[config.mk]
export PLATFORM = asap7
export DESIGN_NAME = rf_writeback_arbiter
export DESIGN_NICKNAME = d
export VERILOG_FILES = /design/src/rtl/cpu_types_pkg.sv /design/src/rtl/rf_wb_fifo.sv /design/src/rtl/rf_writeback_arbiter.sv
export SDC_FILE = /design/constraint.sdc
export NUM_CORES = 1
export LEC_CHECK = 0
export BUFFER_PORTS_ARGS = -buffer_cell BUFx2_ASAP7_75t_R
export CAP_MARGIN = 20
export CORE_MARGIN = 2
export CORE_UTILIZATION = 59
export CORNER = BC
export DETAILED_ROUTE_END_ITERATION = 8
export PLACE_DENSITY = 0.91
export SLEW_MARGIN = 5
export SYNTH_ARGS = -nofsm -noshare
export SYNTH_HDL_FRONTEND = slang
export SYNTH_SLANG_ARGS = --single-unit
[constraint.sdc]
# times in ps, capacitances in fF
create_clock -name CLK -period 284 [get_ports CLK]
set_clock_uncertainty 10 [all_clocks]
set_input_delay 28.4 -clock CLK [delete_from_list [all_inputs] [get_ports CLK]]
set_output_delay 28.4 -clock CLK [all_outputs]
set_load 2 [all_outputs]
[src/rtl/cpu_types_pkg.sv]
// cpu_types_pkg: shared register-file writeback types and the default queue depth
package cpu_types_pkg;
   typedef logic [31:0] word_t;
   typedef logic [4:0]  regbits_t;
   localparam int WB_DEPTH = 4;
   // live clears when a younger pipeline write to the same register overtakes the entry
   typedef struct packed {
      logic     live;
      regbits_t wsel;
      word_t    wdat;
   } wb_entry_t;
endpackage

[src/rtl/rf_wb_fifo.sv]
// rf_wb_fifo: FIFO of long-latency writeback results with per-register kill and live-match lookup
//   CLK/RST         clock, synchronous active-high reset
//   push/push_entry enqueue at tail
//   pop             dequeue head (caller guarantees non-empty)
//   kill_en/sel     clear live bit of every entry targeting kill_sel
//   qsel/match      per-entry live hit on qsel
//   head/full/empty queue state
module rf_wb_fifo
   import cpu_types_pkg::*;
#(
   parameter int DEPTH = WB_DEPTH
) (
   input  logic             CLK,
   input  logic             RST,
   input  logic             push,
   input  wb_entry_t        push_entry,
   input  logic             pop,
   input  logic             kill_en,
   input  regbits_t         kill_sel,
   input  regbits_t         qsel,
   output logic [DEPTH-1:0] match,
   output wb_entry_t        head,
   output logic             full,
   output logic             empty
);
   localparam int AW = (DEPTH > 1) ? $clog2(DEPTH) : 1;
   wb_entry_t     q [DEPTH];
   logic [AW-1:0] hd, tl;
   logic [AW:0]   cnt;
   assign head  = q[hd];
   assign full  = cnt == (AW+1)'(DEPTH);
   assign empty = cnt == '0;
   // freed slots have their live bit cleared on pop, so live alone marks a real pending write
   always_comb begin
      match = '0;
      for (int i = 0; i < DEPTH; i++) match[i] = q[i].live && q[i].wsel == qsel;
   end
   always_ff @(posedge CLK) begin
      if (RST) begin
         hd  <= '0;
         tl  <= '0;
         cnt <= '0;
         for (int i = 0; i < DEPTH; i++) q[i].live <= 1'b0;
      end else begin
         for (int i = 0; i < DEPTH; i++) if (kill_en && q[i].wsel == kill_sel) q[i].live <= 1'b0;
         if (pop) begin
            q[hd].live <= 1'b0;
            hd         <= hd + AW'(1);
         end
         // push lands after kill so a same-cycle entry keeps the liveness chosen by the caller
         if (push) begin
            q[tl] <= push_entry;
            tl    <= tl + AW'(1);
         end
         cnt <= cnt + (AW+1)'(push) - (AW+1)'(pop);
      end
   end
endmodule

[src/rtl/rf_writeback_arbiter.sv]
// rf_writeback_arbiter: merges pipeline and queued long-latency writebacks onto one register-file port
//   CLK/RST                       clock, synchronous active-high reset
//   pwb_wen/wsel/wdat             pipeline writeback (highest priority)
//   lwb_valid/wsel/wdat/ready     long-latency result handshake
//   qsel/qpending                 hazard query against live queued writes
//   WEN/wsel/wdat                 registered register-file write port
module rf_writeback_arbiter
   import cpu_types_pkg::*;
#(
   parameter int DEPTH = WB_DEPTH
) (
   input  logic     CLK,
   input  logic     RST,
   input  logic     pwb_wen,
   input  regbits_t pwb_wsel,
   input  word_t    pwb_wdat,
   input  logic     lwb_valid,
   input  regbits_t lwb_wsel,
   input  word_t    lwb_wdat,
   output logic     lwb_ready,
   input  regbits_t qsel,
   output logic     qpending,
   output logic     WEN,
   output regbits_t wsel,
   output word_t    wdat
);
   logic             pw, push, pop, full, empty;
   logic [DEPTH-1:0] match;
   wb_entry_t        head, in_entry;
   assign pw        = pwb_wen && pwb_wsel != '0;
   assign lwb_ready = !full && !RST;
   assign push      = lwb_valid && lwb_ready && lwb_wsel != '0;
   assign pop       = !RST && !pw && !empty;
   // a result arriving alongside a pipeline write to the same register is older, so it enters dead
   assign in_entry  = '{live: !(pw && pwb_wsel == lwb_wsel), wsel: lwb_wsel, wdat: lwb_wdat};
   assign qpending  = !RST && qsel != '0 && |match;
   rf_wb_fifo #(.DEPTH(DEPTH)) u_fifo (
      .CLK        (CLK),
      .RST        (RST),
      .push       (push),
      .push_entry (in_entry),
      .pop        (pop),
      .kill_en    (pw),
      .kill_sel   (pwb_wsel),
      .qsel       (qsel),
      .match      (match),
      .head       (head),
      .full       (full),
      .empty      (empty)
   );
   always_ff @(posedge CLK) begin
      if (RST) begin
         WEN  <= 1'b0;
         wsel <= '0;
         wdat <= '0;
      end else if (pw) begin
         WEN  <= 1'b1;
         wsel <= pwb_wsel;
         wdat <= pwb_wdat;
      end else if (pop) begin
         WEN  <= head.live;
         wsel <= head.wsel;
         wdat <= head.wdat;
      end else begin
         WEN <= 1'b0;
      end
   end
endmodule

# Word-level counts from Yosys, hierarchy flattened
# Memories as Yosys holds them, arrays and structs flattened. A register that Yosys moved wholly into a read port is not among the register bits.
# Index checks and enable logic that the tools add are counted.
# W data, S select, Z words.
[word_totals]
reg_bits = 45
ramBits = 152
memories = 1
in_bits = 83
[memory_table]
columns = ["name", "depth", "width", "read_ports", "rd_ports_with_merged_regs", "write_ports", "line_no", "rtl"]
rows = [
  ["u_fifo.q", 4, 38, 5, 1, 5, "rf_wb_fifo.sv:27", "wb_entry_t q [DEPTH];"],
]
[op_classes]
add_sub_neg = 4
reduce_logical = 29
muxes = 35
bitwise_logic = 4
n_eq_ne = 10
[ops]
columns = ["cell", "count"]
rows = [
  ["$mux W32", 2],
  ["$eq A5 B5 Y1", 9],
  ["$mux W38", 1],
  ["$reduce_or A38 Y1", 1],
  ["$mux W1", 26],
  ["$logic_and A1 B1 Y1", 17],
  ["$reduce_bool A5 Y1", 3],
  ["$mux W5", 2],
  ["$mux W2", 4],
  ["$logic_not A1 Y1", 5],
  ["$add A2 B1 Y2 const B", 2],
  ["$or A1 B1 Y1", 4],
  ["$reduce_or A4 Y1", 1],
  ["$add A3 B1 Y3", 1],
  ["$eq A3 B3 Y1 const B", 1],
  ["$logic_not A3 Y1", 1],
  ["$sub A3 B1 Y3", 1],
  ["$reduce_bool A2 Y1", 1],
]

# Longest topological paths before layout
# Gate-level depths: netlist of the first run.
[logic_depth]
word_depth = 10
ltp_mapped = 8

# Modules after synthesis
# A second synthesis of the first run with hierarchy kept.
[hier_totals]
cells_unflattened = 1130
hier_area_um2 = 142.913
[modules_own_cells]
columns = ["module", "area_each_um2", "n_inst", "cells_each", "seq_area_each_um2"]
rows = [
  ["rf_wb_fifo", 112.718, 1, 897, 46.948],
  ["rf_writeback_arbiter", 30.195, 1, 233, 11.081],
]

# Worst setup path after synthesis of the first run
# OpenSTA, ideal clock, no wires.
[synth_path]
path_kind = "register -> register"
start = "register u_fifo.cnt[0]"
end = "memory u_fifo.q[2][16] (netlist name)"
path_stages_with_launch = 8
setup_slack_ps = 73.7
arrival_time_ps = 185.2
t_required_ps = 258.8
n_path_buf = 2
synth_period_minus_slack_ps = 210.3
path_cell_list = "DFFHQNx1 > NAND2x1 > OA211x2 > AND2x2 > AND3x1 > BUFx3 > BUFx3 > AO21x1"
[synth_lines]
columns = ["element", "line_no", "rtl"]
rows = [
  ["from (decl)", "rf_wb_fifo.sv:29", "logic [AW:0] cnt;"],
  ["from (signal assigned)", "rf_wb_fifo.sv:55", "cnt <= cnt + (AW+1)'(push) - (AW+1)'(pop);"],
  ["to (decl)", "rf_wb_fifo.sv:27", ""],
]

==> flow_results.xml, run 1 <==
<?xml version="1.0" encoding="UTF-8"?>
<metrics>
  <group name="sta">
    <metric name="hold_viol" unit="">0</metric>
    <metric name="layout_worst_path_cycle_share" unit="">0.977</metric>
    <metric name="worst-slew-pin-transition" unit="ps">153</metric>
    <metric name="rsz0062_at_grt" unit="">false</metric>
    <metric name="timing.final.setup_violations" unit="">0</metric>
    <metric name="fin_tns_setup" unit="ps">0</metric>
    <metric name="max_freq" unit="MHz">3610</metric>
    <metric name="post-route-min-period" unit="ps">277</metric>
    <metric name="slew_headroom" unit="">0.522</metric>
    <metric name="report.final.slew_viol_count" unit="">0</metric>
  </group>
  <group name="status">
    <metric name="run_status" unit="">completed</metric>
  </group>
  <group name="pwr">
    <metric name="clockPowerShare" unit="">0.254</metric>
    <metric name="power.ir.vdd_worst" unit="uV">7630</metric>
    <metric name="pwr-share-comb" unit="">0.308</metric>
    <metric name="switching_power_as_a_share_of_total_power" unit="">0.275</metric>
    <metric name="power_density" unit="nW/um2">21800</metric>
    <metric name="pwr-share-seq" unit="">0.438</metric>
    <metric name="p_sw" unit="mW">1.03</metric>
    <metric name="leakagePower" unit="nW">112</metric>
    <metric name="intPower" unit="mW">2.71</metric>
  </group>
  <group name="drt">
    <metric name="route.final.wire_length" unit="mm">3.24</metric>
    <metric name="vias" unit="">11230</metric>
    <metric name="drtIter0Drc" unit="">290</metric>
    <metric name="wl_per_cell" unit="um">2.09</metric>
    <metric name="route.layer.m2.wl" unit="mm">1.12</metric>
    <metric name="vias_per_cell" unit="">7.25</metric>
    <metric name="dr.pass1.iters" unit="">4</metric>
    <metric name="antenna_left" unit="">0</metric>
    <metric name="dr_wl_m3" unit="mm">1.64</metric>
    <metric name="m4WireLength" unit="um">361</metric>
    <metric name="drt_drc_violations_left" unit="">0</metric>
  </group>
  <group name="critical_path">
    <metric name="crit_path_dat" unit="ps">239</metric>
    <metric name="timing.rr.end" unit="">wdat[25]</metric>
    <metric name="critical_path_required" unit="ps">246</metric>
    <metric name="r2r_slack" unit="ps">31</metric>
    <metric name="critical_path.max_fanout" unit="">4</metric>
    <metric name="cp-end-kind" unit="">output port</metric>
    <metric name="setup.worst_path.class" unit="">reg -&gt; out</metric>
    <metric name="reg2regPathDepth" unit="">5</metric>
    <metric name="critPathLaunchType" unit="">flop</metric>
  </group>
  <group name="cts">
    <metric name="max-clock-path-buffers" unit="">2</metric>
    <metric name="cts.sink_count" unit="">199</metric>
    <metric name="tritoncts.num_buffers" unit="">17</metric>
    <metric name="h_tree_depth" unit="">4</metric>
    <metric name="clk_transition_reported_paths" unit="ps">15</metric>
    <metric name="clkLatencyLatePin" unit="ps">64</metric>
    <metric name="ctsRootBufferMaster" unit="">BUFx4_ASAP7_75t_R</metric>
    <metric name="post-cts-setup-buffers" unit="">0</metric>
    <metric name="tritoncts" unit="">done</metric>
  </group>
  <group name="floorplanning">
    <metric name="die-area" unit="um2">382</metric>
    <metric name="io_pins" unit="">123</metric>
    <metric name="core_area" unit="um2">239</metric>
    <metric name="initial_core_util" unit="">0.599</metric>
    <metric name="floorplan.die.width" unit="um">19.6</metric>
    <metric name="num_rows" unit="">57</metric>
    <metric name="die_h" unit="um">19.6</metric>
  </group>
  <group name="global_route">
    <metric name="grt_pass1_wl" unit="mm">5.16</metric>
    <metric name="grt_max_degree" unit="">69</metric>
    <metric name="gr-usage-all-layers" unit="">0.101</metric>
    <metric name="gr-total-overflow" unit="">0</metric>
    <metric name="grt_pass1_vias" unit="">10448</metric>
  </group>
  <group name="place">
    <metric name="hpwl" unit="mm">2.01</metric>
    <metric name="numPlacedInstances" unit="">1306</metric>
    <metric name="routabilityCongestion" unit="">0.570</metric>
    <metric name="placement.io_buffers" unit="">122</metric>
  </group>
  <group name="yosys">
    <metric name="synthArstFlopShare" unit="">0</metric>
    <metric name="top_count_cell_post_synth" unit="">DFFHQNx1_ASAP7_75t_R</metric>
    <metric name="synth_largest_type_area_fraction" unit="">0.406</metric>
    <metric name="ys_warn_count" unit="">1</metric>
    <metric name="netlist-cell-type-count" unit="">32</metric>
    <metric name="synthesis.instances" unit="">1137</metric>
    <metric name="synth-seq-area-share" unit="">0.406</metric>
    <metric name="synthesis.area" unit="um2">143</metric>
    <metric name="dominantRegCellSynth" unit="">DFFHQNx1_ASAP7_75t_R</metric>
    <metric name="ys_seq_elements" unit="">199</metric>
    <metric name="synth_top_cell_by_area" unit="">DFFHQNx1_ASAP7_75t_R</metric>
    <metric name="yosys-top-cells-area" unit="">DFFHQNx1_ASAP7_75t_R (41%), OA211x2_ASAP7_75t_R (9.4%), NAND2x1_ASAP7_75t_R (7.4%), AO21x1_ASAP7_75t_R (7.0%), OA21x2_ASAP7_75t_R (5.6%)</metric>
    <metric name="syn_area_per_cell" unit="um2">0.126</metric>
    <metric name="synth_nets" unit="">1220</metric>
    <metric name="most_common_library_cells_after_synthesis" unit="">DFFHQNx1_ASAP7_75t_R (199), INVx1_ASAP7_75t_R (128), NAND2x1_ASAP7_75t_R (120), AO21x1_ASAP7_75t_R (115), OA211x2_ASAP7_75t_R (115)</metric>
  </group>
  <group name="worst_hold_path">
    <metric name="hold-path-endpoint" unit="">wdat[31]</metric>
    <metric name="worstHoldPathCells" unit="">5</metric>
    <metric name="hp-class" unit="">in -&gt; reg</metric>
    <metric name="timing.hold.worst.start" unit="">pwb_wdat[31]</metric>
  </group>
  <group name="flow_run">
    <metric name="max-cap-violations" unit="">0</metric>
  </group>
  <group name="finish">
    <metric name="fin_cells" unit="">1548</metric>
    <metric name="number_of_nets_at_the_end_of_the_flow" unit="">1505</metric>
    <metric name="synthToLayoutAreaGrowth" unit="%">20.4</metric>
    <metric name="n_antenna_cell" unit="">0</metric>
    <metric name="layout-drive-gt1-share" unit="">0.478</metric>
    <metric name="fillerInstances" unit="">1089</metric>
  </group>
</metrics>
what timing repair did:
action | in CTS | in global routing
endpoints found under the setup margin | 0 | 1
endpoints found under the hold margin | 190 | 2
resized for setup | 0 | 1
hold buffers | 209 | 2
state kept, by name, indices dropped and copies added (netlist names), named ones only:
register    flops
wdat           32
u_fifo.tl       2
u_fifo.q      152
u_fifo.hd       2
u_fifo.cnt      3
wsel            5
WEN             1
worst max-delay path, cell delays in order (launching register included):
cell	delay (ps)
DFFHQNx1_ASAP7_75t_R	53
XNOR2x2_ASAP7_75t_R	30
OR4x1_ASAP7_75t_R	24
OR3x1_ASAP7_75t_R	22
NAND2x1_ASAP7_75t_R	11
OA211x2_ASAP7_75t_R	19
BUFx2_ASAP7_75t_R	15
routing by layer:
metal	GRT usage	share of wire	up-vias
M1	-	-	4354
M2	0.218	0.35	5971
M3	0.218	0.50	786
M4	0.0243	0.11	115
M5	0.0271	0.037	4
M6	0	0.0012	0
M7	0	0	-
kinds of logic (layout without fill, tap and decap cells):
group                  Yosys count  in the layout  share of synthesized area
AND/OR/NAND/NOR                351            351                      0.218
AO/OA/AOI/OAI                  321            321                      0.233
buffers and inverters          220            517                     0.0902
flip-flops                     199            199                      0.406
XOR/XNOR                        46             46                     0.0518
worst max-delay path by stage:
stage / startpoint / end / slack (ps) / cells after the start
finish: u_fifo.q[0][32] / qpending / 7 / 6
global route: u_fifo.q[0][32] / qpending / 0.8 / 6
CTS: u_fifo.q[0][36] / qpending / 5 / 6
detailed placement: RST / wsel[4] / 48 / 6
global placement: RST / wdat[27] / 49 / 6
floorplan: u_fifo.cnt[0] / u_fifo.q[2][16] / 74 / 7
metrics by stage:
step | instance area (um2) | power [mW] | hold WS, ps | util | setup WS (ps)
floorplan | 143 | 2.55 | 22.0 | - | 73.7
global placement | 150 | 2.67 | 34.9 | 0.631 | 49.2
detailed placement | 150 | 2.69 | 34.9 | 0.631 | 47.9
CTS | 172 | 3.72 | 0.104 | 0.720 | 4.52
global route | 172 | 3.82 | 0.809 | 0.720 | 0.803
finish | 172 | 3.74 | 2.63 | 0.720 | 6.64
layout make-up:
| class | instances | area, um2 | share of cell area |
|---|---|---|---|
| multi-input cells | 718 | 71.9 | 0.418 |
| flip-flops and latches | 199 | 58.1 | 0.338 |
| clock inverters | 5 | 0.510 | 0.00297 |
| inverters | 129 | 5.66 | 0.0329 |
| repair buffers | 357 | 26.9 | 0.157 |
| clock buffers | 26 | 5.45 | 0.0317 |
| well taps | 114 | 3.32 | 0.0193 |
layout by cell type, fill, tap and decap left out, drive strengths merged:
master and instances:
OR3 45, XOR2 25, OR4 9, NOR2 76, OA21 78, OR5 4
AND4 8, AOI21 1, AO22 1, AO31 1, BUF 383, INV 134
XNOR2 21, DFFHQN 199, AND5 2, AND3 38, OA211 115, AOI211 1
NAND2 120, AND2 49, OA222 1, OAI22 1, OAI21 2, AO32 3
AO21 116, AO211 1
power by group through the flow:
stage | registers (mW) | logic (mW) | clock network (mW)
2_1_floorplan | 1.65 | 0.909 | 0
3_3_place_gp | 1.66 | 1.01 | 0
3_5_place_dp | 1.67 | 1.02 | 0
4_1_cts | 1.64 | 1.14 | 0.948
5_1_grt | 1.65 | 1.20 | 0.977
6_report | 1.64 | 1.15 | 0.949
Power figures use the tool's default switching activity.
==> run 2: changes to the inputs <==
Settings changed: ABC_AREA from default to 1.
==> flow_results.xml, run 2 <==
<?xml version="1.0" encoding="UTF-8"?>
<metrics>
  <group name="yosys">
    <metric name="synth-seq-area-share" unit="">0.401</metric>
    <metric name="top_count_cell_post_synth" unit="">AO21x1_ASAP7_75t_R</metric>
    <metric name="dominantRegCellSynth" unit="">DFFHQNx1_ASAP7_75t_R</metric>
    <metric name="synth_top_cell_by_area" unit="">DFFHQNx1_ASAP7_75t_R</metric>
    <metric name="ys_seq_elements" unit="">199</metric>
    <metric name="synthesis.area" unit="um2">145</metric>
    <metric name="netlist-cell-type-count" unit="">34</metric>
    <metric name="synth_nets" unit="">1248</metric>
    <metric name="synthArstFlopShare" unit="">0</metric>
    <metric name="synthesis.instances" unit="">1165</metric>
    <metric name="yosys-top-cells-area" unit="">DFFHQNx1_ASAP7_75t_R (40%), AO21x1_ASAP7_75t_R (14%), OA21x2_ASAP7_75t_R (8.2%), NOR2x1_ASAP7_75t_R (6.4%), NAND2x1_ASAP7_75t_R (4.8%)</metric>
    <metric name="most_common_library_cells_after_synthesis" unit="">AO21x1_ASAP7_75t_R (239), DFFHQNx1_ASAP7_75t_R (199), INVx1_ASAP7_75t_R (154), OA21x2_ASAP7_75t_R (116), NOR2x1_ASAP7_75t_R (106)</metric>
    <metric name="synth_largest_type_area_fraction" unit="">0.401</metric>
    <metric name="syn_area_per_cell" unit="um2">0.124</metric>
    <metric name="ys_warn_count" unit="">1</metric>
  </group>
  <group name="pwr">
    <metric name="p_sw" unit="mW">1.04</metric>
    <metric name="pwr-share-comb" unit="">0.288</metric>
    <metric name="power.ir.vdd_worst" unit="uV">8470</metric>
    <metric name="report.power.total" unit="mW">3.49</metric>
    <metric name="power_density" unit="nW/um2">20100</metric>
    <metric name="leakagePower" unit="nW">106</metric>
    <metric name="clockPowerShare" unit="">0.257</metric>
    <metric name="switching_power_as_a_share_of_total_power" unit="">0.298</metric>
    <metric name="pwr-share-seq" unit="">0.455</metric>
    <metric name="intPower" unit="mW">2.45</metric>
  </group>
  <group name="floorplanning">
    <metric name="die-area" unit="um2">387</metric>
    <metric name="num_rows" unit="">57</metric>
    <metric name="floorplan.die.width" unit="um">19.7</metric>
    <metric name="die_h" unit="um">19.7</metric>
    <metric name="core_area" unit="um2">240</metric>
    <metric name="initial_core_util" unit="">0.603</metric>
    <metric name="io_pins" unit="">123</metric>
  </group>
  <group name="critical_path">
    <metric name="critical_path.max_fanout" unit="">4</metric>
    <metric name="crit_path_dat" unit="ps">227</metric>
    <metric name="setup.worst_path.class" unit="">reg -&gt; out</metric>
    <metric name="critPathLaunchType" unit="">flop</metric>
    <metric name="cp-end-kind" unit="">output port</metric>
    <metric name="critPathMaxStageDelay" unit="ps">50</metric>
    <metric name="worst_path_dominant_cell_family" unit="">flip-flops</metric>
    <metric name="critical_path_required" unit="ps">246</metric>
    <metric name="crit_buf_inv" unit="">1</metric>
    <metric name="timing.critical_path.cells" unit="">XOR2x2, OA21x2, AND5x1, NOR2x1, AOI21x1, BUFx2</metric>
    <metric name="cp_slowest_cell" unit="">DFFHQNx1_ASAP7_75t_R</metric>
  </group>
  <group name="drt">
    <metric name="vias" unit="">11520</metric>
    <metric name="drtIter0Drc" unit="">335</metric>
    <metric name="dr.pass1.iters" unit="">4</metric>
    <metric name="wl_per_cell" unit="um">2.13</metric>
    <metric name="vias_per_cell" unit="">7.26</metric>
    <metric name="route.final.wire_length" unit="mm">3.39</metric>
    <metric name="drt_drc_violations_left" unit="">0</metric>
    <metric name="antenna_left" unit="">0</metric>
  </group>
  <group name="finish">
    <metric name="n_antenna_cell" unit="">0</metric>
    <metric name="number_of_nets_at_the_end_of_the_flow" unit="">1543</metric>
    <metric name="largest_registers" unit="">u_fifo.q x152, wdat x32, wsel x5</metric>
    <metric name="largest_register_ffs" unit="">152</metric>
    <metric name="register_ranked_first_by_flip_flop_count" unit="">u_fifo.q</metric>
    <metric name="synthToLayoutAreaGrowth" unit="%">19.7</metric>
    <metric name="layout-drive-gt1-share" unit="">0.407</metric>
    <metric name="leading_cell_type_in_the_layout_fill_and_taps_excluded" unit="">BUFx2_ASAP7_75t_R</metric>
    <metric name="final_cell_mix" unit="">BUFx2_ASAP7_75t_R (334), AO21x1_ASAP7_75t_R (239), DFFHQNx1_ASAP7_75t_R (198)</metric>
  </group>
  <group name="cts">
    <metric name="tritoncts" unit="">done</metric>
    <metric name="clkLatencyLatePin" unit="ps">65</metric>
    <metric name="clk_transition_reported_paths" unit="ps">16</metric>
    <metric name="tritoncts.num_buffers" unit="">17</metric>
    <metric name="max-clock-path-buffers" unit="">2</metric>
    <metric name="ctsRootBufferMaster" unit="">BUFx4_ASAP7_75t_R</metric>
    <metric name="cts.sink_count" unit="">199</metric>
    <metric name="post-cts-setup-buffers" unit="">0</metric>
    <metric name="h_tree_depth" unit="">4</metric>
  </group>
  <group name="place">
    <metric name="routabilityCongestion" unit="">0.571</metric>
    <metric name="hpwl" unit="mm">2.13</metric>
    <metric name="placement.io_buffers" unit="">122</metric>
  </group>
  <group name="sta">
    <metric name="timing.final.setup_violations" unit="">0</metric>
    <metric name="fin_tns_setup" unit="ps">0</metric>
    <metric name="rsz0062_at_grt" unit="">false</metric>
    <metric name="layout_worst_path_cycle_share" unit="">0.934</metric>
    <metric name="slew_headroom" unit="">0.598</metric>
    <metric name="report.final.slew_viol_count" unit="">0</metric>
    <metric name="hold_viol" unit="">0</metric>
    <metric name="worst-slew-pin-transition" unit="ps">128</metric>
    <metric name="max_freq" unit="MHz">3770</metric>
    <metric name="post-route-min-period" unit="ps">265</metric>
  </group>
  <group name="global_route">
    <metric name="gr-usage-all-layers" unit="">0.104</metric>
    <metric name="gr-total-overflow" unit="">0</metric>
    <metric name="grt_max_degree" unit="">76</metric>
    <metric name="grt_pass1_vias" unit="">10571</metric>
    <metric name="grt_pass1_wl" unit="mm">5.35</metric>
  </group>
  <group name="worst_hold_path">
    <metric name="hp-class" unit="">in -&gt; reg</metric>
  </group>
  <group name="flow_run">
    <metric name="max-cap-violations" unit="">0</metric>
  </group>
  <group name="status">
    <metric name="run_status" unit="">completed</metric>
  </group>
</metrics>
-- run 2: cell type report --
type	instances	area [um2]
multi-input combinational	724	71.5
fill	937	66.8
sequential	199	58.0
timing repair buffer	359	27.1
inverter	159	7.10
clock buffer	20	4.07
tap	114	3.32
clock inverter	12	2.27
-- run 2: tightest hold or removal path: cells and delay by family --
family / cells / cell delay [ps]
buf+inv: 4 / 40
compound gates: 2 / 20
-- run 2: worst paths after layout --
check	start	to	slack [ps]	depth (start not counted)
setup reg to reg	u_fifo.cnt[2]	wdat[21]	31	7
hold reg to reg	u_fifo.hd[1]	flop	32	1
setup / recovery	u_fifo.q[3][33]	qpending	19	6
hold / removal	pwb_wdat[13]	wdat[13]	1	6
-- run 2: cell families (layout without fill, tap and decap cells) --
logic type | after synthesis | after routing | synth area share
AND/OR/NAND/NOR | 235 | 235 | 0.148
XOR/XNOR | 29 | 29 | 0.0321
flip-flops | 199 | 199 | 0.401
buffers and inverters | 242 | 550 | 0.106
AO/OA/AOI/OAI | 460 | 460 | 0.313
-- run 2: through the flow --
step	hold slack [ps]	setup slack, ps	area [um2]	utilization	std cells
after CTS	0.0405	20.7	173	0.721	1583
after global routing	0.0122	15.5	173	0.722	1587
after floorplan	22.0	73.8	145	-	1165
after detailed placement	30.8	28.9	152	0.631	1343
after global placement	30.4	31.9	152	0.631	1343
final	1.24	18.8	173	0.722	1587
-- run 2: per-layer routing --
metal	share of wire	wire [um]	GRT usage	vias up
M4	0.14	457	0.0290	114
M6	0	0	0	0
M7	0	0	0	-
M3	0.48	1610	0.205	898
M5	0.036	121	0.0276	2
M1	-	-	-	4411
M2	0.35	1200	0.246	6095
-- run 2: repair_timing --
action	in CTS	in global routing
hold endpoints to repair	187	4
hold buffers	208	4
resized for setup	0	0
-- run 2: power by group through the flow --
stage / registers, mW / logic, mW / clock network, mW
5_1_grt: 1.60 / 1.04 / 0.923
6_report: 1.59 / 1.00 / 0.896
3_3_place_gp: 1.62 / 0.886 / 0
3_5_place_dp: 1.62 / 0.897 / 0
4_1_cts: 1.58 / 0.988 / 0.893
2_1_floorplan: 1.60 / 0.785 / 0
==> run 3: changes to the inputs <==
Settings changed: BUFFER_PORTS_ARGS -buffer_cell BUFx2_ASAP7_75t_R to -buffer_cell BUFx4_ASAP7_75t_R.
==> flow_results.xml, run 3 (synthesized netlist as in run 2, its figures left out) <==
<?xml version="1.0" encoding="UTF-8"?>
<metrics>
  <group name="sta">
    <metric name="report.final.slew_viol_count" unit="">0</metric>
    <metric name="post-route-min-period" unit="ps">269</metric>
    <metric name="hold_viol" unit="">0</metric>
    <metric name="worst-slew-pin-transition" unit="ps">146</metric>
    <metric name="timing.final.setup_violations" unit="">0</metric>
    <metric name="max_freq" unit="MHz">3720</metric>
    <metric name="layout_worst_path_cycle_share" unit="">0.946</metric>
    <metric name="rsz0062_at_grt" unit="">false</metric>
    <metric name="slew_headroom" unit="">0.543</metric>
    <metric name="fin_tns_setup" unit="ps">0</metric>
  </group>
  <group name="critical_path">
    <metric name="critical_path_required" unit="ps">331</metric>
    <metric name="crit_path_dat" unit="ps">316</metric>
    <metric name="critPathLaunchType" unit="">flop</metric>
    <metric name="critical_path.max_fanout" unit="">56</metric>
    <metric name="cp-end-kind" unit="">flop</metric>
    <metric name="setup.worst_path.class" unit="">reg -&gt; reg</metric>
  </group>
  <group name="floorplanning">
    <metric name="core_area" unit="um2">240</metric>
    <metric name="io_pins" unit="">123</metric>
    <metric name="num_rows" unit="">57</metric>
    <metric name="floorplan.die.width" unit="um">19.7</metric>
    <metric name="die_h" unit="um">19.7</metric>
    <metric name="initial_core_util" unit="">0.603</metric>
    <metric name="die-area" unit="um2">387</metric>
  </group>
  <group name="pwr">
    <metric name="power.ir.vdd_worst" unit="uV">8540</metric>
    <metric name="power_density" unit="nW/um2">20000</metric>
    <metric name="leakagePower" unit="nW">109</metric>
  </group>
  <group name="drt">
    <metric name="drt_drc_violations_left" unit="">0</metric>
    <metric name="drtIter0Drc" unit="">258</metric>
    <metric name="wl_per_cell" unit="um">2.15</metric>
    <metric name="vias_per_cell" unit="">7.32</metric>
    <metric name="vias" unit="">11423</metric>
    <metric name="route.final.wire_length" unit="mm">3.35</metric>
    <metric name="antenna_left" unit="">0</metric>
    <metric name="dr.pass1.iters" unit="">4</metric>
  </group>
  <group name="finish">
    <metric name="layout-drive-gt1-share" unit="">0.396</metric>
    <metric name="design_area" unit="um2">176</metric>
    <metric name="n_antenna_cell" unit="">0</metric>
    <metric name="register_ranked_first_by_flip_flop_count" unit="">u_fifo.q</metric>
    <metric name="final_cell_mix" unit="">AO21x1_ASAP7_75t_R (239), DFFHQNx1_ASAP7_75t_R (198), BUFx2_ASAP7_75t_R (187)</metric>
    <metric name="leading_cell_type_in_the_layout_fill_and_taps_excluded" unit="">AO21x1_ASAP7_75t_R</metric>
    <metric name="synthToLayoutAreaGrowth" unit="%">21.6</metric>
    <metric name="largest_registers" unit="">u_fifo.q x152, wdat x32, wsel x5</metric>
    <metric name="largest_register_ffs" unit="">152</metric>
    <metric name="number_of_nets_at_the_end_of_the_flow" unit="">1516</metric>
  </group>
  <group name="global_route">
    <metric name="gr-total-overflow" unit="">0</metric>
    <metric name="grt_pass1_vias" unit="">10064</metric>
    <metric name="grt_pass1_wl" unit="mm">5.18</metric>
    <metric name="grt_max_degree" unit="">76</metric>
    <metric name="gr-usage-all-layers" unit="">0.101</metric>
  </group>
  <group name="cts">
    <metric name="h_tree_depth" unit="">4</metric>
    <metric name="cts.sink_count" unit="">199</metric>
    <metric name="post_cts_resize_count" unit="">0</metric>
    <metric name="tritoncts" unit="">done</metric>
    <metric name="clkLatencyLatePin" unit="ps">67</metric>
    <metric name="max-clock-path-buffers" unit="">2</metric>
    <metric name="clk_transition_reported_paths" unit="ps">16</metric>
    <metric name="tritoncts.num_buffers" unit="">17</metric>
    <metric name="ctsRootBufferMaster" unit="">BUFx4_ASAP7_75t_R</metric>
  </group>
  <group name="place">
    <metric name="routabilityCongestion" unit="">0.561</metric>
    <metric name="hpwl" unit="mm">2.14</metric>
    <metric name="placement.io_buffers" unit="">122</metric>
    <metric name="placedInstanceArea" unit="um2">155</metric>
  </group>
  <group name="status">
    <metric name="run_status" unit="">completed</metric>
  </group>
  <group name="flow_run">
    <metric name="max-cap-violations" unit="">0</metric>
  </group>
  <group name="worst_hold_path">
    <metric name="hp-class" unit="">in -&gt; reg</metric>
  </group>
</metrics>
==> run 3: changes by cell type in the layout (fill, tap and decap cells not counted), sizes merged <==
cell     delta
CKINVDC     +5
BUF        -29
INV         -3
==> run 3: worst paths after layout <==
kind,start,endpoint,slack [ps],cells after the start
max,u_fifo.cnt[1],u_fifo.q[3][24],15,8
max reg2reg,u_fifo.cnt[1],u_fifo.q[3][24],15,8
min,lwb_wdat[31],u_fifo.q[1][31],2,5
min reg2reg,wdat[16],wdat[16],31,1
==> run 3: report_power, final <==
group          leakage, nW  switching (mW)  internal [mW]
registers             29.5           0.159           1.43
clock network         5.38           0.485          0.437
logic                 74.1           0.425          0.594
==> run 3: critical path, cell delays in order (launching register included) <==
cell and delay (ps):
DFFHQNx1_ASAP7_75t_R 49, NAND2x1_ASAP7_75t_R 17, OA21x2_ASAP7_75t_R 23, NAND2x2_ASAP7_75t_R 13, OR3x2_ASAP7_75t_R 30, BUFx6f_ASAP7_75t_R 22
NAND2x1_ASAP7_75t_R 23, OA21x2_ASAP7_75t_R 18, BUFx2_ASAP7_75t_R 13
==> run 3: area by class of cell <==
class	count	area [um2]
fillers	1017	64.1
inverters	159	7.10
multi-input cells	724	71.5
clock inverters	14	3.62
clock buffers	18	3.81
repair buffers	332	28.7
flip-flops and latches	199	58.0
well taps	114	3.32
==> run 3: repair_timing <==
action | CTS | global route
hold buffers | 179 | 8
hold endpoints to repair | 185 | 15
endpoints found under the setup margin | 0 | 0
setup buffers | 0 | 0
==> run 3: metal layers <==
metal  routed length (um)  vias up  GRT usage
M4                    421      100     0.0228
M3                   1600      893      0.200
M6                      0        0          0
M1                      -     4357          -
M2                   1220     6073      0.242
M7                      0        -          0
M5                    107        0     0.0261
==> run 3: stage by stage <==
| step | instances | power (mW) | utilization | hold slack, ps | setup slack (ps) |
|---|---|---|---|---|---|
| after floorplan | 1165 | 2.39 | - | 22.0 | 73.8 |
| after global placement | 1341 | 2.54 | 0.645 | 30.4 | 30.7 |
| after detailed placement | 1341 | 2.55 | 0.645 | 30.9 | 28.5 |
| after CTS | 1552 | 3.51 | 0.731 | 0.0270 | 16.9 |
| after global routing | 1560 | 3.60 | 0.733 | 0.113 | 11.8 |
| final | 1560 | 3.53 | 0.733 | 1.60 | 15.4 |
